`src/rtl/ifetch_resp.sv`:
```
// Instruction-fetch responder: issues PC addresses on a req/gnt/rvalid memory port and
// returns in-order {instr, addr} pairs to IF/ID, with credit-based hold and flush discard.
module ifetch_resp #(
   parameter int unsigned DEPTH = 2,
   parameter logic [31:0] NOP   = 32'h00000013
) (
   input  logic        clk_i,
   input  logic        rst_i,
   input  logic [31:0] pc_addr_i,
   input  logic        fetch_en_i,
   input  logic        flush_i,
   output logic        mem_req_o,
   output logic [31:0] mem_addr_o,
   input  logic        mem_gnt_i,
   input  logic        mem_rvalid_i,
   input  logic [31:0] mem_rdata_i,
   output logic [31:0] instr_o,
   output logic [31:0] instr_addr_o,
   output logic        instr_valid_o,
   input  logic        instr_ready_i,
   output logic        hold_req_o
);
   localparam int unsigned PW = (DEPTH > 1) ? $clog2(DEPTH) : 1;
   localparam int unsigned CW = $clog2(DEPTH + 1);
   localparam logic [CW:0] DEPTH_C = (CW + 1)'(DEPTH);

   // out_q counts every granted request still awaiting rvalid, including those
   // marked for discard; disc_q is the subset to be dropped after a flush.
   logic [CW-1:0] out_q, out_d, disc_q, disc_d, rcnt_q, rcnt_d;
   logic [PW-1:0] a_wr_q, a_wr_d, a_rd_q, a_rd_d, r_wr_q, r_wr_d, r_rd_q, r_rd_d;
   logic [31:0]   afifo_q [DEPTH];
   logic [31:0]   rdata_q [DEPTH];
   logic [31:0]   raddr_q [DEPTH];
   logic [31:0]   last_addr_q;

   logic          rsp, keep, pop, issue;
   logic [CW:0]   count;

   assign rsp   = mem_rvalid_i & (out_q != '0);
   assign keep  = rsp & (disc_q == '0) & ~flush_i;
   assign count = {1'b0, out_q} + {1'b0, rcnt_q};

   assign instr_valid_o = (rcnt_q != '0);
   assign pop           = instr_valid_o & instr_ready_i;
   assign instr_o       = instr_valid_o ? rdata_q[r_rd_q] : NOP;
   assign instr_addr_o  = instr_valid_o ? raddr_q[r_rd_q] : last_addr_q;

   // A same-cycle pop frees a credit, so a full responder still issues when drained.
   assign mem_req_o  = fetch_en_i & ~flush_i & ~rst_i & ((count < DEPTH_C) | pop);
   assign mem_addr_o = {pc_addr_i[31:2], 2'b00};
   assign issue      = mem_req_o & mem_gnt_i;
   assign hold_req_o = fetch_en_i & ~flush_i & ~rst_i & ~issue;

   always_comb begin
      out_d  = out_q + CW'(issue) - CW'(rsp);
      disc_d = disc_q;
      a_wr_d = a_wr_q + PW'(issue);
      a_rd_d = a_rd_q + PW'(keep);
      r_wr_d = r_wr_q + PW'(keep);
      r_rd_d = r_rd_q + PW'(pop);
      rcnt_d = rcnt_q + CW'(keep) - CW'(pop);
      if (rsp && disc_q != '0) disc_d = disc_q - CW'(1);
      if (flush_i) begin
         disc_d = out_d;
         a_wr_d = '0;
         a_rd_d = '0;
         r_wr_d = '0;
         r_rd_d = '0;
         rcnt_d = '0;
      end
   end

   always_ff @(posedge clk_i) begin
      if (rst_i) begin
         out_q       <= '0;
         disc_q      <= '0;
         rcnt_q      <= '0;
         a_wr_q      <= '0;
         a_rd_q      <= '0;
         r_wr_q      <= '0;
         r_rd_q      <= '0;
         last_addr_q <= '0;
      end else begin
         out_q       <= out_d;
         disc_q      <= disc_d;
         rcnt_q      <= rcnt_d;
         a_wr_q      <= a_wr_d;
         a_rd_q      <= a_rd_d;
         r_wr_q      <= r_wr_d;
         r_rd_q      <= r_rd_d;
         last_addr_q <= instr_addr_o;
      end
   end

   always_ff @(posedge clk_i) begin
      if (issue) afifo_q[a_wr_q] <= mem_addr_o;
      if (keep) begin
         rdata_q[r_wr_q] <= mem_rdata_i;
         raddr_q[r_wr_q] <= afifo_q[a_rd_q];
      end
   end

   // A response with nothing outstanding means the memory was not reset with us.
   always_ff @(posedge clk_i)
      if (!rst_i) assert (!(mem_rvalid_i && out_q == '0));

endmodule

```
`config.mk`:
```
export PLATFORM = asap7
export DESIGN_NAME = ifetch_resp
export DESIGN_NICKNAME = d
export VERILOG_FILES = /design/src/rtl/ifetch_resp.sv
export SDC_FILE = /design/constraint.sdc
export NUM_CORES = 1
export LEC_CHECK = 0
export CAP_MARGIN = 20
export CORE_UTILIZATION = 30
export CORNER = TC
export CTS_CLUSTER_DIAMETER = 40
export CTS_CLUSTER_SIZE = 16
export DETAILED_ROUTE_END_ITERATION = 10
export DONT_BUFFER_PORTS = 1
export PLACE_DENSITY = 0.43
export REMOVE_ABC_BUFFERS = 1
export SYNTH_ARGS = -nofsm -noshare
export SYNTH_HDL_FRONTEND = slang
export SYNTH_SLANG_ARGS = --single-unit
```
`constraint.sdc`:
```
# times in ps, capacitances in fF
create_clock -name clk_i -period 550 [get_ports clk_i]
set_input_delay 82.5 -clock clk_i [delete_from_list [all_inputs] [get_ports clk_i]]
set_output_delay 82.5 -clock clk_i [all_outputs]
set_load 1 [all_outputs]
```
==> flow_summary.toml, run 1 <==
[clock_tree]
cts_tree = "built"
cts_made_buffers = 18
clock_sinks = 226
postCtsSetupRepairBufs = 0
clock_latency_ps = 87
cts.reportedPaths.clkPinSlew_ps = 14
cts-root-buf = "BUFx8"
cts_buffer_depth = 3
htreeDepth = 1

[placed_design]
dp_slack_ps = 154
port_buffers = 0
gp_congestion = 0.512
hpwl_um = 1870

[finish]
drive_above_1_share_pct = 33.2
layout.nets = 1213
num_antenna_cells = 0
final_core_util_pct = 32.0
area_growth_pct = 5.96

[pwr]
seq_power_share_pct = 52.0
total_power_mw = 1.17
ir_drop_uv = 3490
combPwrFrac_pct = 12.4
power.leakage_nw = 150
p_int_mw = 0.891
netSwitchingPower_mw = 0.276
swShare_pct = 23.7
p_clk_share_pct = 35.6
powerDensity_nw_per_um2 = 7580

[synth]
synth_area_sq_um = 145
ys_ff_latch = 226
synth.most_common_cell = "DFFHQNx1"
yosysWarnings = 1
synth_ff_type = "DFFHQNx1"
async_flop_share_pct = 0
yosysSeqAreaShare_pct = 45.3
yosysTopAreaCellShare_pct = 45.3
ys_types = 29
synth_area_leaders = "DFFHQNx1, NAND2x1, OA21x2"
synth_top_area_cell = "DFFHQNx1"
synthCells = 1150
syn_avg_cell_area_sq_um = 0.126
synthTopCellsByCount = "DFFHQNx1, NAND2x1, OA21x2"

[worst_setup_path]
reg2reg_to = "afifo_q[1][8]"
crit_type = "flop to output pin"
ff2ff_path_depth = 7
required_ps = 468
worstPathMaxFanout = 42
reg2reg_slack_ps = 149
cp.arrival_ps = 377
worstSetupStartpoint = "rcnt_q[0]"
cp-start-kind = "flop"
critPathCaptureType = "output pin"
crit_end = "hold_req_o"
r2r_start = "rcnt_q[0]"

[sta]
hold_viol = 0
period_minus_slack_ps = 459
report.final.slew_viol_count = 0
max_freq_ghz = 2.18
fin_hold_ws_ps = 6.06
fin_ws_ps = 90.9
setup_viol = 0
worst_pin_slew_ps = 218
rsz0062_at_grt = "false"
skew_ps = 8.17
fin_crit_sh_pct = 83.5
relSlewSlack_pct = 31.8

[drt]
detail_route.first_pass.iterations = 3
avgRoutedWirePerCell_um = 2.42
wl_m3_um = 1430
via_count = 9070
drt-initial-drc-count = 90
finalWirelength_um = 3180
wl_m4_um = 194
ant_nets = 0
wl_m2_um = 1470
vias_per_cell = 6.92
dr.max_layer_used = "M5"
drc = 0

[floorplanning]
core_sq_um = 481
die_y_um = 24.0
start_util_pct = 30.2
ios = 170
die_w_um = 24.0
die-area_sq_um = 576
rows = 81

[grt]
grt_pass1_wl_um = 4730
grt_max_degree = 65
overflow = 0
grt_usage_pct = 6.49
first_global_vias = 8180

[flow_run]
drv_cap = 0

[hold_path]
hold_path.class = "primary input to flop"

[run_status]
outcome = "complete, no violations"
## layout make-up
class,count,area [sq um]
fillers,2288,327
flip-flops and latches,226,65.9
multi-input cells,674,64.0
repair buffers,85,6.85
clock buffers,25,6.09
inverters,135,5.93
well taps,162,4.72
clock inverters,1,0.379
tie cells,2,0.0875
## placed cells by master, fill, tap and decap left out, drive strengths merged, types with 2 or more instances in the layout
cell type and count:
AND2 42, AND3 34, AO21 127, AOI21 3
BUF 110, DFFHQN 226, INV 135, NAND2 193
NOR2 37, OA21 155, OA211 61, OR3 7
OR4 4, TIELO 2, XNOR2 3
## state kept, by name, summed over array words and instances (netlist names)
name and count:
r_wr_q 1, r_rd_q 1, rcnt_q 2, a_rd_q 1, last_addr_q 32, raddr_q 60, rdata_q 64, out_q 2
disc_q 2, afifo_q 60, a_wr_q 1
## per-stage QoR
stage / area [sq um] / TNS (ps) / std cells
final: 154 / 0 / 1310
after global routing: 154 / 0 / 1310
after CTS: 153 / 0 / 1299
after detailed placement: 143 / 0 / 1216
after global placement: 143 / 0 / 1216
after floorplan: 136 / -4258 / 1037
## power by group through the flow
stage	clock (mW)	combinational, mW	sequential, mW
after floorplan	0	0.126	0.619
after global placement	0	0.134	0.621
after detailed placement	0	0.135	0.622
after CTS	0.426	0.144	0.608
after global routing	0.440	0.153	0.609
final	0.415	0.145	0.607
## cells by family after synthesis
kind of cell,after synthesis,share of synthesized area (%)
AOI/OAI and AO/OA,349,24.0
and+or+nand+nor,321,19.6
buffers and inverters,249,10.6
DFF,226,45.3
xor gates and xnor gates,4,0.441
other,1,0.0301
## worst min path at each step
stage                              start  cells after the start        endpoint  slack, ps
after floorplan           last_addr_q[0]                      2  last_addr_q[0]         61
after global placement    last_addr_q[1]                      2  last_addr_q[1]         63
after detailed placement  last_addr_q[0]                      2  last_addr_q[0]         64
after CTS                  pc_addr_i[28]                      1  afifo_q[1][26]        0.5
after global routing       pc_addr_i[30]                      1  afifo_q[0][28]        0.1
final                      pc_addr_i[30]                      1  afifo_q[0][28]          6
## timing repair
action                    CTS  global route
hold endpoints to repair   80            16
hold buffers               57            11
resized for setup           0             0
## per-layer routing
| metal | track usage, % | up-vias |
|---|---|---|
| M1 | - | 3657 |
| M2 | 16.0 | 4952 |
| M3 | 12.5 | 346 |
| M4 | 1.77 | 115 |
| M5 | 1.38 | 0 |
| M6 | 0 | 0 |
| M7 | 0 | - |
## worst max-delay path, stage by stage, from the launching register on
cell,delay (ps)
DFFHQNx1,71
AND2x2,34
INVx2,67
AOI21x1,35
OR3x1,51
AND3x1,27
Power figures use the tool's default switching activity.
==> inputs of run 2 (changes only) <==
Settings changed: PLACE_DENSITY 0.43 to 0.45.
Clock period 550 ps to 370 ps, I/O delays scaled along.
==> flow_summary.toml, run 2 (synthesized netlist as in run 1, its figures left out) <==
[clock_tree]
clock_sinks = 226
cts_tree = "built"
cts-root-buf = "BUFx8"
cts.reportedPaths.clkPinSlew_ps = 15
htreeDepth = 1
cts_made_buffers = 18
clock_latency_ps = 87
cts_buffer_depth = 3

[worst_setup_path]
slowest_stage = "DFFHQNx3"
worstSetupStartpoint = "r_rd_q"
cp.arrival_ps = 304
critPathCaptureType = "output pin"
crit_family = "flip-flops"
cp.depth = 4
crit_path_max_incr_delay_ps = 87
worstPathMaxFanout = 52
cp-start-kind = "flop"
r2r_start = "rcnt_q[1]"
crit_type = "flop to output pin"
crit_chain = "BUFx12f, AND2x2, AO21x1, NAND2x1"
ff2ff_path_depth = 8
required_ps = 315
cp_num_buf_inv = 1

[sta]
hold_viol = 0
period_minus_slack_ps = 360
worst_pin_slew_ps = 139
fin_crit_sh_pct = 97.2
relSlewSlack_pct = 56.6
rsz0062_at_grt = "true"
max_freq_ghz = 2.78
report.final.slew_viol_count = 0
setup_viol = 0
skew_ps = 9.17
fin_ws_ps = 10.3
fin_hold_ws_ps = 6.19

[placed_design]
dp_slack_ps = 54.8
port_buffers = 0
hpwl_um = 1870
dpl_cell_area_sq_um = 144
gp_congestion = 0.516

[finish]
layout_common_cells = "DFFHQNx1, NAND2x1, BUFx2"
fin_area_sq_um = 165
largest-register = "rdata_q"
final_core_util_pct = 34.3
layout.nets = 1335
drive_above_1_share_pct = 39.8
area_growth_pct = 13.3
num_antenna_cells = 0
n_fill_cell = 2366
largest_reg_flops = 64
reg.largest.list = "rdata_q x64, afifo_q x60, raddr_q x60"
layout_commonest_cell = "DFFHQNx1"

[hold_path]
worstHoldStart = "mem_rdata_i[18]"
whs_path_depth = 3
hold_path.class = "primary input to flop"

[floorplanning]
rows = 81
ios = 170
start_util_pct = 30.2
die_y_um = 24.0
core_sq_um = 481
die-area_sq_um = 576
die_w_um = 24.0

[run_status]
outcome = "complete, no violations"

[drt]
wl_m4_um = 201
drc = 0
finalWirelength_um = 3160
ant_nets = 0
detail_route.first_pass.iterations = 3
vias_per_cell = 6.63
via_count = 9489
wl_m3_um = 1440
avgRoutedWirePerCell_um = 2.21
drt-initial-drc-count = 140
wl_m2_um = 1430

[grt]
grt_usage_pct = 6.44
first_global_vias = 8817
grt_max_degree = 61
grt_pass1_wl_um = 4780
overflow = 0

[pwr]
ir_drop_uv = 5310
powerDensity_nw_per_um2 = 10900
total_power_mw = 1.79
power.leakage_nw = 168

[flow_run]
drv_cap = 0
-- run 2: cell types whose count changed in the layout (fill, tap and decap cells not counted), sizes merged --
cell  delta
BUF    +122
-- run 2: worst min-delay path, cell delays in order --
cell	delay [ps]
BUFx2	16
AND3x1	15
AO21x1	17
-- run 2: stage by stage --
step                      TNS, ps  instances
final                           0       1432
after CTS                  -0.108       1427
after detailed placement        0       1224
after global routing        -3.15       1432
after global placement          0       1224
after floorplan            -42757       1037
-- run 2: worst paths after layout --
| kind | endpoint | slack, ps |
|---|---|---|
| worst max-delay path | instr_o[0] | 10 |
| worst min-delay path | rdata_q[1][18] | 6 |
| worst max register to register | afifo_q[1][8] | 37 |
| worst min register to register | last_addr_q[0] | 63 |
-- run 2: power breakdown --
group / leakage (nW) / switching (mW) / internal (mW)
Combinational: 108 / 0.0937 / 0.174
Clock: 9.60 / 0.273 / 0.342
Sequential: 49.9 / 0.0565 / 0.846
-- run 2: metal layers --
layer	up-vias	GRT usage, %	share of wire, %
M7	-	0	0
M6	0	0	0
M5	0	1.29	3.0
M4	110	1.94	6.4
M3	353	12.6	45
M2	5125	15.6	45
M1	3901	-	-
-- run 2: area by class of cell --
type	count	area (sq um)	area share, %
clock inverter	1	0.379	0.230
multi-input combinational	674	64.0	38.9
timing repair buffer	207	17.5	10.6
clock buffer	25	6.09	3.70
sequential	226	65.9	40.0
inverter	135	5.96	3.62
tie	2	0.0875	0.0531
tap	162	4.72	2.87
-- run 2: timing repair --
| item | 4_1_cts | 5_1_grt |
|---|---|---|
| endpoints found under the setup margin | 61 | 58 |
| pin swaps | 3 | 5 |
| setup buffers | 3 | 3 |
| hold endpoints to repair | 131 | 0 |
| gates resized for setup | 9 | 8 |
| hold buffers | 173 | 0 |
| cloned | 1 | 3 |
==> inputs of run 3 (changes only) <==
Settings changed: PLACE_DENSITY 0.45 to 0.43.
Clock period 370 ps to 350 ps, I/O delays scaled along.
==> flow_summary.toml, run 3 (synthesized netlist as in run 1, its figures left out) <==
[run_status]
outcome = "complete, no violations"

[clock_tree]
clock_sinks = 226
clock_latency_ps = 87
cts_made_buffers = 18
htreeDepth = 1
cts_buffer_depth = 3
cts.reportedPaths.clkPinSlew_ps = 14
cts-root-buf = "BUFx8"
cts_tree = "built"

[sta]
hold_viol = 0
worst_pin_slew_ps = 149
fin_crit_sh_pct = 99.4
setup_viol = 0
relSlewSlack_pct = 53.6
rsz0062_at_grt = "true"
skew_ps = 7.70
period_minus_slack_ps = 348
max_freq_ghz = 2.87
report.final.slew_viol_count = 0

[grt]
grt_usage_pct = 6.41
grt_max_degree = 63
grt_pass1_wl_um = 4790
first_global_vias = 8951
overflow = 0

[finish]
largest-register = "rdata_q"
layout_common_cells = "DFFHQNx1, BUFx2, NAND2x1"
reg.largest.list = "rdata_q x64, afifo_q x60, raddr_q x60"
layout_commonest_cell = "DFFHQNx1"
area_growth_pct = 17.6
drive_above_1_share_pct = 43.1
num_antenna_cells = 0
multi_input_area_sq_um = 65.2
largest_reg_flops = 64
layout.nets = 1378
ff_latch_area_sq_um = 65.9
n_fill_cell = 2353
fin_area_sq_um = 171

[worst_setup_path]
ff2ff_path_depth = 8
reg2reg_to = "afifo_q[0][15]"
worstPathMaxFanout = 12
cp.arrival_ps = 295
cp-start-kind = "flop"
crit_end = "instr_o[1]"
crit_type = "flop to output pin"
critPathCaptureType = "output pin"
r2r_start = "rcnt_q[0]"
required_ps = 298
worstSetupStartpoint = "r_rd_q"
reg2reg_slack_ps = 24

[drt]
ant_nets = 0
avgRoutedWirePerCell_um = 2.27
drc = 0
detail_route.first_pass.iterations = 3
via_count = 9770
drt-initial-drc-count = 169
vias_per_cell = 6.62
finalWirelength_um = 3340

[floorplanning]
die_w_um = 24.0
ios = 170
rows = 81
die-area_sq_um = 576
start_util_pct = 30.2
core_sq_um = 481
die_y_um = 24.0

[placed_design]
port_buffers = 0
dpl_cell_area_sq_um = 144
gp_congestion = 0.515
hpwl_um = 1920

[pwr]
total_power_mw = 1.90
power.leakage_nw = 181
ir_drop_uv = 6860
powerDensity_nw_per_um2 = 11100

[flow_run]
drv_cap = 0

[hold_path]
hold_path.class = "primary input to flop"
run 3: cell types whose count changed in the layout (fill, tap and decap cells not counted), sizes merged:
cell,change
BUF,+43
run 3: how the worst min path moves through the flow:
stage,startpoint,to,slack (ps),depth (start not counted)
floorplan,rst_i,disc_q[0],48,1
global placement,rst_i,disc_q[0],49,1
detailed placement,rst_i,disc_q[0],50,1
CTS,mem_rdata_i[17],rdata_q[1][17],0.03,3
global route,mem_rdata_i[22],rdata_q[1][22],0.5,3
finish,flush_i,a_wr_q,2,2
run 3: final cells by class:
type	instances	area share, %
inverter	135	3.49
clock buffer	25	3.56
multi-input combinational	674	38.1
tap	162	2.76
clock inverter	1	0.222
tie	2	0.0512
timing repair buffer	250	13.2
sequential	226	38.6
run 3: report_power, final:
part	leakage [nW]	switching [mW]	internal [mW]
logic	122	0.101	0.193
registers	49.9	0.0632	0.895
clock network	9.60	0.289	0.362
run 3: worst max-delay path, stage by stage (launching register included):
cell,delay [ps]
DFFHQNx3,82
BUFx12f,30
BUFx16f,23
AND2x4,25
AO21x1,26
NAND2x1,17
run 3: what timing repair did:
action / 4_1_cts / 5_1_grt
pin swaps: 3 / 29
endpoints found under the setup margin: 62 / 51
gates resized for setup: 12 / 54
hold endpoints to repair: 130 / 1
cloned: 1 / 10
hold buffers: 191 / 1
setup buffers: 3 / 12
run 3: layer usage:
layer / wire [um] / vias to the layer above / GRT usage (%)
M5: 84 / 0 / 1.38
M1: - / 3987 / -
M4: 210 / 121 / 1.49
M2: 1530 / 5313 / 16.3
M3: 1520 / 349 / 12.1
M7: 0 / - / 0
M6: 0 / 0 / 0
run 3: metrics by stage:
| stage | hold slack (ps) | utilization, % | TNS (ps) | instances | worst slack, ps |
|---|---|---|---|---|---|
| 6_report | 2.44 | 35.6 | 0 | 1475 | 2.10 |
| 5_1_grt | 0.461 | 35.6 | -169 | 1475 | -9.39 |
| 2_1_floorplan | 48.2 | - | -47963 | 1037 | -237 |
| 3_5_place_dp | 49.5 | 30.1 | 0 | 1231 | 29.1 |
| 3_3_place_gp | 48.9 | 30.1 | 0 | 1231 | 29.5 |
| 4_1_cts | 0.0312 | 34.5 | 0 | 1452 | 1.38 |
